`config.mk`:
```
export PLATFORM = asap7
export DESIGN_NAME = conv_out_collector
export DESIGN_NICKNAME = d
export VERILOG_FILES = /design/src/rtl/conv_out_collector.sv
export SDC_FILE = /design/constraint.sdc
export NUM_CORES = 1
export LEC_CHECK = 0
export ABC_AREA = 1
export BUFFER_PORTS_ARGS = -buffer_cell BUFx2_ASAP7_75t_R
export CAP_MARGIN = 30
export CORE_MARGIN = 1.2
export CORE_UTILIZATION = 35
export CORNER = TC
export CTS_CLUSTER_DIAMETER = 30
export DETAILED_ROUTE_END_ITERATION = 7
export GPL_TIMING_DRIVEN = 0
export SYNTH_ARGS = -nofsm -noshare
export SYNTH_HDL_FRONTEND = slang
export SYNTH_SLANG_ARGS = --single-unit
```
`constraint.sdc`:
```
# times in ps, capacitances in fF
create_clock -name clk -period 430 [get_ports clk]
set_input_delay 21.5 -clock clk [delete_from_list [all_inputs] [get_ports clk]]
set_output_delay 21.5 -clock clk [all_outputs]
set_load 0.5 [all_outputs]
```
`src/rtl/conv_out_collector.sv`:
```
// Packs the valid samples of the conv output stream into a dense OUT_SIZE x OUT_SIZE raster of memory writes.
// Optional run/gap pattern checker: define CONV_COLLECT_CHECK_EN to enable err_gap.
module conv_out_collector #(
  parameter int OUT_SIZE = 28,
  parameter int IMG_SIZE = 32,
  parameter int DATA_W   = 16,
  parameter int ADDR_W   = 10
) (
  input  logic              clk,
  input  logic              rst,
  input  logic              start,
  input  logic              in_valid,
  input  logic [DATA_W-1:0] in_data,
  output logic              wr_en,
  output logic [ADDR_W-1:0] wr_addr,
  output logic [DATA_W-1:0] wr_data,
  output logic              busy,
  output logic              frame_done,
  output logic              overflow,
  output logic              err_gap
);

  localparam int CW = (OUT_SIZE > 1) ? $clog2(OUT_SIZE) : 1;
  localparam logic [CW-1:0]     LAST_IDX = CW'(OUT_SIZE - 1);
  localparam logic [ADDR_W-1:0] ROW_STEP = ADDR_W'(OUT_SIZE);

  typedef enum logic [1:0] {IDLE, COLLECT, DONE} state_t;

  state_t state, state_nxt;
  logic [CW-1:0]     col, row;
  logic [ADDR_W-1:0] base;
  logic              restart, accept, last, stray;

  always_comb begin
    restart = start && (state != DONE);
    accept  = (state == COLLECT) && in_valid && !start;
    last    = accept && (row == LAST_IDX) && (col == LAST_IDX);
    stray   = in_valid && (((state == IDLE) && !start) || (state == DONE));
  end

  always_ff @(posedge clk) begin
    if (rst) state <= IDLE;
    else     state <= state_nxt;
  end

  always_comb begin
    state_nxt = state;
    case (state)
      IDLE:    if (start) state_nxt = COLLECT;
      COLLECT: if (start) state_nxt = COLLECT;
               else if (last) state_nxt = DONE;
      DONE:    state_nxt = IDLE;
      default: state_nxt = IDLE;
    endcase
  end

  assign busy = (state == COLLECT);

  // base tracks row*OUT_SIZE so the address needs only an adder
  always_ff @(posedge clk) begin
    if (rst) begin
      wr_en      <= 1'b0;
      wr_addr    <= '0;
      wr_data    <= '0;
      frame_done <= 1'b0;
      overflow   <= 1'b0;
      col        <= '0;
      row        <= '0;
      base       <= '0;
    end else begin
      wr_en      <= accept;
      frame_done <= last;
      if (accept) begin
        wr_data <= in_data;
        wr_addr <= base + ADDR_W'(col);
        if (col == LAST_IDX) begin
          col  <= '0;
          row  <= row + CW'(1);
          base <= base + ROW_STEP;
        end else begin
          col <= col + CW'(1);
        end
      end
      if (restart) begin
        col      <= '0;
        row      <= '0;
        base     <= '0;
        overflow <= 1'b0;
      end else if (stray) begin
        overflow <= 1'b1;
      end
    end
  end

`ifdef CONV_COLLECT_CHECK_EN
  localparam int RW = $clog2(OUT_SIZE + 2);
  localparam int GW = $clog2(IMG_SIZE + 2);

  logic [RW-1:0] run_len;
  logic [GW-1:0] gap_len;
  logic          had_run;

  // gap is only judged between two runs, so leading idle never trips it
  always_ff @(posedge clk) begin
    if (rst || restart) begin
      run_len <= '0;
      gap_len <= '0;
      had_run <= 1'b0;
      err_gap <= 1'b0;
    end else if (state == COLLECT) begin
      if (in_valid) begin
        if (had_run && (gap_len != '0) && (gap_len != GW'(IMG_SIZE - OUT_SIZE)))
          err_gap <= 1'b1;
        gap_len <= '0;
        if (run_len == RW'(OUT_SIZE)) err_gap <= 1'b1;
        else                          run_len <= run_len + RW'(1);
      end else begin
        if (run_len != '0) begin
          had_run <= 1'b1;
          if (run_len != RW'(OUT_SIZE)) err_gap <= 1'b1;
        end
        run_len <= '0;
        if (gap_len != GW'(IMG_SIZE)) gap_len <= gap_len + GW'(1);
      end
    end
  end
`else
  assign err_gap = 1'b0;
`endif

endmodule

```
# Word-level counts from Yosys, hierarchy flattened
# Cells that the tools add are included.
[word_totals] reg_bits=51 elab_cells=38
[op_classes] n_addsub=4 n_eq_ne=7 n_mux=5 reduce_logical=13
[ops] op="adder 10 x 5 -> 10 bit" count=1
[ops] op="adder 10 x 5 -> 10 bit, second input constant" count=1
[ops] op="adder 5 x 1 -> 5 bit, second input constant" count=2
[ops] op="== test 5 bit, second input constant" count=2
[ops] op="logical AND 1 bit" count=7
[ops] op="two-way mux 2 bit" count=3
[ops] op="two-way mux 5 bit" count=1
[ops] op="!= test 2 bit, second input constant" count=2
[ops] op="one-hot mux 2 bit (2 select lines)" count=1
[ops] op="AND reduction 2 bit" count=2
[ops] op="!= test 3 x 2 -> 1 bit, second input constant" count=1
[ops] op="== test 2 x 1 -> 1 bit, second input constant" count=1
[ops] op="== test 2 bit, second input constant" count=1
[ops] op="logical NOT 2 bit" count=1
[ops] op="OR reduction 2 bit" count=1
[ops] op="logical NOT 1 bit" count=1
[ops] op="logical OR 1 bit" count=1

# Depth between registers and ports, before layout
# Gate-level depths: netlist of the first run.
[logic_depth] word_depth=8 mapped_depth=8 depth_no_buf=7

# Least setup slack after synthesis of the first run
# OpenSTA, ideal clock, no wires.
[synth_path] path_kind="flip-flop to flip-flop" start="register col[1]" end="register col[2]" setup_time_ps=20.1 arrival_time_ps=218.5 path_slack_ps=191.4 path_stages_with_launch=7 synth_period_minus_slack_ps=238.6 cell_sequence="DFFHQNx1 > NOR2x1 > NAND3x1 > NOR2x2 > BUFx12f > NOR2x2 > AND3x2"
[synth_between] elab_chain_cells=2 word_cells_on_any_way=3 classes_between="1 x add/sub; 1 x eq/ne; 1 x mux"
[synth_rtl] item="start: declaration" line="30" rtl="logic [CW-1:0] col, row;"
[synth_rtl] item="start signal: assignment" line="81" rtl="col <= col + CW'(1);"
[synth_rtl] item="adder 5 x 1 -> 5 bit or == test 5 bit (tied branches)" line="81, 76"
[synth_rtl] item="two-way mux 5 bit *" line="76" rtl="if (col == LAST_IDX) begin"
# Mark *: on every way between the ends. The rest lies on a longest branch, timed or not.
# A chain may end at the register's enable or synchronous reset.

# Final worst setup path of the first run
[layout_path] start="register col[1]" end="register state[0]"
[layout_between] elab_chain_cells=4
[layout_rtl] item="== test 5 bit" line="37" rtl="last = accept && (row == LAST_IDX) && (col == LAST_IDX);"
[layout_rtl] item="logical AND 1 bit" line="37"
[layout_rtl] item="!= test 3 x 2 -> 1 bit (no source line)"
[layout_rtl] item="AND reduction 2 bit (no source line)"
[layout_rtl] item="end signal: assignment" line="43" rtl="else state <= state_nxt;"
[layout_rtl] item="end: declaration" line="29" rtl="state_t state, state_nxt;"
# No other way between the ends.

==> summary.txt, run 1 <==
Status: finished, final reports clean
M4 Routed Length: 29 um
Period utilization: 60.1%
Top Layer Used: M5
Total power: 0.241 mW
Max Cap Violations: 0
Largest net degree at the start of global routing: 15
Post-synthesis simple-gate area fraction: 22.1%
Hold Path Class: primary input to register
Buf/Inv on CP: 1
Starting density of the core: 36.0%
Worst Path Arrival: 300 ps
First-pass GRT wire length: 1.09 mm
Worst-path clk slew: 43 ps
Compound-cell area share of the yosys netlist: 24.1%
Drt pass-1 iters: 4
Root Buffer: BUFx2
Initial drt markers: 54
Main combinational cell family by area after synthesis: compound AO/OA/AOI/OAI gates
Ratio of cells with drive above 1 in the final layout: 42.1%
Clock Tree Buf Depth: 2
Std cell rows: 37
#FFs+latches synth: 49
Final setup viols: 0
I/O pins: 51
Htree depth: 2
Hold WS: 5.63 ps
Pwr dens: 5430 nW/um^2
Syn_nets: 310
Clock Latency Late Sink: 58 ps
Worst Path Required: 472 ps
Gr ovfl total: 0
Slowest cell on the critical path: DFFHQNx1
Synth warn: 1
RSZ-0062 raised after global routing: false
Die W: 12.6 um
# clock sinks: 49
Port bufs: 49
Crit-path cells: NOR2x1 -> NAND3x1 -> NOR2x2 -> BUFx12f -> AOI21x1 -> NAND2x1 -> AOI21x1
Wire length on M2: 279 um
Most common cell after layout, fill and taps aside: BUFx2
Worst path most repeated cell: AOI21x1
WS Path Type: register to register
Final setup TNS: 0 ps
# diodes: 0
Adder-Cell Fraction of Synth Area: 0.562%
Vias: 2432
Slowest stage delay, CP: 79 ps
Worst VDD drop: 1.82 mV
M3 Routed Length: 298 um
Wire per inst: 1.45 um
DIE HEIGHT: 12.6 um
Slew Limit Fails: 0
Avg Cell Area, Syn: 0.126 um^2
Family with the most delay on the worst path: simple AND/OR/NAND/NOR gates
Layout area overhead: 22.1%
Drc violations: 0
Post-route ant nets: 0
Post-synthesis sequential area ratio: 39.4%
Crit. End Element: register
XOR/XNOR Fraction of Synth Area: 3.98%
Routed wire length: 637 um
Number of global-route vias before repair: 2409
Cell area after layout: 44.3 um^2
Crit-path max FO: 10
Crit path launch type: register
Placed instance area: 42.0 um^2
RePlAce Congestion: 0.544
Measured slew at the worst slew-check pin: 69.4 ps
CORE AREA: 101 um^2
Fin crit period: 258 ps
Max transition margin: 78.3%
Clock buffer count from CTS: 5
Cell count after synthesis: 289
Most frequent cells in the layout: 82 x BUFx2, 50 x INVx1, 49 x DFFHQNx1
CTS tree: done
Number of library cell types mapped by synthesis: 29
# nets final: 386
Total GRT Usage: 5.07%
Final hold vios: 0
Maximum clock frequency: 3.87 GHz
Detailed placer's ending HPWL: 479 um
Synth Cell Area: 36.3 um^2
Leak Pwr: 41.0 nW
Clk_skew: 5.26 ps
Vias/cell: 5.53
Full die area: 158 um^2
[layer usage]
| metal | GRT usage (%) | vias to the layer above |
|---|---|---|
| M7 | 0 | - |
| M6 | 0 | 0 |
| M5 | 2.28 | 0 |
| M4 | 1.35 | 30 |
| M3 | 9.72 | 85 |
| M2 | 11.5 | 1263 |
| M1 | - | 1054 |
[path summary, 6_finish.rpt]
check	start	to	slack, ps	cells after the start
hold reg to reg	wr_addr[9]	wr_addr[9]	64	2
setup / recovery	col[1]	state[0]	172	7
hold / removal	start	state[0]	6	4
setup reg to reg	col[1]	state[0]	172	7
[cell families (layout without fill, tap and decap cells)]
logic type | count (synthesis) | in the layout
AO/OA/AOI/OAI | 83 | 83
other | 1 | 1
adder cells (fa/ha/maj) | 1 | 1
flip-flops | 49 | 49
AND/OR/NAND/NOR | 81 | 81
buffers and inverters | 65 | 142
XOR/XNOR | 9 | 9
[through the flow]
stage	setup WS, ps	instances	utilization (%)
after floorplan	191	289	-
after global placement	176	412	41.7
after detailed placement	176	412	41.7
after CTS	171	440	43.9
after global routing	159	440	43.9
final	172	440	43.9
[cells in the mapped netlist]
master / number / share of area [%]
AND3x2: 2 / 0.56
BUFx12f: 1 / 0.72
BUFx2: 7 / 1.4
AND4x1: 1 / 0.28
NOR2x2: 3 / 1.2
NOR2x1: 17 / 4.1
AO21x1: 14 / 3.4
XOR2x2: 9 / 4.0
OA21x2: 41 / 12
NAND3x2: 1 / 0.80
AND2x4: 1 / 0.40
INVx2: 2 / 0.32
TIELOx1: 1 / 0.12
BUFx3: 2 / 0.48
NAND3x1: 2 / 0.88
NAND2x1: 36 / 8.7
AOI221x1: 1 / 0.56
AND2x2: 4 / 0.96
NOR3x1: 4 / 1.8
AND3x1: 6 / 1.4
OR3x1: 3 / 0.72
OAI21x1: 6 / 1.9
AOI21x1: 21 / 6.7
OR2x2: 1 / 0.24
INVx3: 2 / 0.40
DFFHQNx1: 49 / 39
INVx1: 50 / 6.0
FAx1: 1 / 0.56
BUFx6f: 1 / 0.40
[where the power goes]
group	internal [mW]	switching (mW)
Clock	0.0335	0.0424
Sequential	0.138	0.00117
Combinational	0.0144	0.0117
[registers in the layout, summed over array words and instances, names as in the netlist]
name and flops:
row 5, wr_addr 10, overflow 1, state 2, wr_data 16, wr_en 1
base 8, col 5, frame_done 1
[worst min-delay path, cell delays in order]
cell and delay, ps:
BUFx2 15, BUFx2 23, NAND2x1 13, AOI21x1 10
[repair_timing]
item	CTS	global route
setup buffers	0	0
hold buffers	20	0
endpoints found under the hold margin	19	0
resized for setup	0	0
[layout make-up]
cell class              instances  area [um^2]
multi-input cells             174         18.4
flip-flops and latches         49         14.3
tie cells                       1       0.0437
clock buffers                   8        0.846
plain buffers                  11         1.09
well taps                      74         2.16
fillers                       495         56.6
inverters                      54         2.45
repair buffers                 69         5.03
(Power assumes the default switching activity.)
==> run 2: changes to the inputs <==
Clock period 430 ps to 250 ps, I/O delays scaled along.
==> summary.txt, run 2 (synthesis results as in run 1) <==
Status: finished, final reports clean
Pwr dens: 8990 nW/um^2 (+66%)
Hold path depth: 4 (unchanged)
Hold WS: 5.76 ps (+0.122 ps)
Hold Path Class: primary input to register
Final setup viols: 0 (unchanged)
Clock power share: 31.2% (-0.3 points)
CORE AREA: 101 um^2 (unchanged)
Total GRT Usage: 5.26% (+0.18 points)
Htree depth: 2 (unchanged)
Gate power share: 12.1% (+1.3 points)
I/O pins: 51 (unchanged)
Placed instance area: 42.0 um^2 (unchanged)
Slew Limit Fails: 0 (unchanged)
Total power: 0.420 mW (+74%)
Largest net degree at the start of global routing: 15 (unchanged)
Crit path launch type: register
Vias: 2606 (+7.2%)
Crit. End Element: register
Clock Latency Late Sink: 58 ps (about the same)
Switching Fraction: 23.0% (+0.081 points)
Ratio of cells with drive above 1 in the final layout: 47.3% (+5.3 points)
Initial drt markers: 35 (-35%)
Root Buffer: BUFx2
# clock sinks: 49 (unchanged)
Std cell rows: 37 (unchanged)
Drt pass-1 iters: 2 (-2)
Final setup TNS: 0 ps (unchanged)
Int Pwr: 0.323 mW (+74%)
Leak Pwr: 44.4 nW (+8.4%)
Max Cap Violations: 0 (unchanged)
Final hold vios: 0 (unchanged)
CTS tree: done
Most frequent cells in the layout: 99 x BUFx2, 50 x INVx1, 47 x DFFHQNx1
Full die area: 158 um^2 (unchanged)
Multi-input gate area: 18.5 um^2 (+0.63%)
Routed wire length: 669 um (+5.0%)
Clock Tree Buf Depth: 2 (unchanged)
Layout area overhead: 28.7%
Min-Delay Endpoint: col[0]
RSZ-0062 raised after global routing: true
Clk_skew: 5.26 ps (-0.00565 ps)
# diodes: 0 (unchanged)
Register area: 14.3 um^2 (+0.20%)
Die W: 12.6 um (unchanged)
Flop2flop setup slack: 4 ps (-167 ps)
Vias/cell: 5.56 (+0.53%)
Port bufs: 49 (unchanged)
Worst Path Required: 296 ps (-176 ps)
# nets final: 415 (+7.5%)
Gr ovfl total: 0 (unchanged)
Worst VDD drop: 3.13 mV (+72%)
Largest Register: wr_data
Filler cells: 499 (+0.81%)
Worst Min Path Start: rst
Most common cell after layout, fill and taps aside: BUFx2
Largest registers: wr_data: 16 flops, wr_addr: 10 flops, base: 8 flops
Switching power: 0.0967 mW (+75%)
Layout Utilization: 46.3% (+2.4 points)
R2R Path End: col[3]
Max transition margin: 78.7% (+0.39 points)
Post-route ant nets: 0 (unchanged)
Maximum clock frequency: 4.07 GHz (+5.2%)
Period utilization: 98.3% (+38 points)
Cell area after layout: 46.7 um^2 (+5.4%)
Fin crit period: 246 ps (-12.7 ps)
Sequential power share: 56.8% (-0.8 points)
RePlAce Congestion: 0.544 (unchanged)
Starting density of the core: 36.0% (unchanged)
Detailed placer's ending HPWL: 479 um (unchanged)
WS Path Type: register to register
Clock buffer count from CTS: 5 (unchanged)
Crit-path max FO: 8 (-2)
Worst-path clk slew: 42 ps (-2 ps)
Drc violations: 0 (unchanged)
Worst Path Arrival: 292 ps (-8 ps)
Number of global-route vias before repair: 2505 (+4.0%)
DIE HEIGHT: 12.6 um (unchanged)
First-pass GRT wire length: 1.12 mm (+3.5%)
Wire per inst: 1.43 um (-1.5%)
Max reg flops: 16 (unchanged)
Worst Reg-to-Reg Cells: 7 (unchanged)
Measured slew at the worst slew-check pin: 68.1 ps (-1.25 ps)
Reg-to-Reg Start: state[1]
==> run 2: metal layers <==
metal,routed length [um],GRT usage (%)
M2,289,11.7
M3,318,10.3
M4,31,1.30
M5,29,2.33
M6,0,0
M7,0,0
==> run 2: cell type report <==
type | count | share of cell area (%)
multi-input combinational | 174 | 39.7
tie | 1 | 0.0937
clock buffer | 8 | 1.81
sequential | 49 | 30.7
inverter | 54 | 5.25
timing repair buffer | 99 | 15.9
buffer | 10 | 2.03
tap | 74 | 4.62
==> run 2: power by group through the flow <==
stage / clock network, mW / registers, mW / logic [mW]
after floorplan: 0 / 0.249 / 0.0257
after global placement: 0 / 0.249 / 0.0399
after detailed placement: 0 / 0.249 / 0.0401
after CTS: 0.134 / 0.238 / 0.0505
after global routing: 0.141 / 0.239 / 0.0537
final: 0.131 / 0.238 / 0.0507
==> run 2: what timing repair did <==
item,4_1_cts,5_1_grt
endpoints found under the setup margin,12,19
hold endpoints to repair,23,1
pin swaps,0,5
hold buffers,36,1
setup buffers,3,10
resized for setup,0,4
==> run 2: how the worst max path moves through the flow <==
| stage | from | end | slack (ps) | cells after the start |
|---|---|---|---|---|
| global placement | col[1] | col[3] | -4 | 6 |
| floorplan | col[1] | col[2] | 11 | 6 |
| global route | state[1] | col[2] | -3 | 7 |
| CTS | col[2] | state[0] | 0.7 | 8 |
| finish | state[1] | col[3] | 4 | 7 |
| detailed placement | col[1] | col[2] | -4 | 6 |
==> run 2: critical path, stage by stage (launching register included) <==
cell,delay [ps]
DFFHQNx1,69
INVx3,18
NOR2x2,15
NAND3x2,30
NOR2x2,30
BUFx12f,27
NOR2x2,12
AND3x2,29
==> run 2: metrics by stage <==
stage | instances | setup WS (ps)
after floorplan | 289 | 11.4
after CTS | 459 | 0.699
final | 469 | 4.35
after global placement | 412 | -3.76
after global routing | 469 | -3.22
after detailed placement | 412 | -3.87
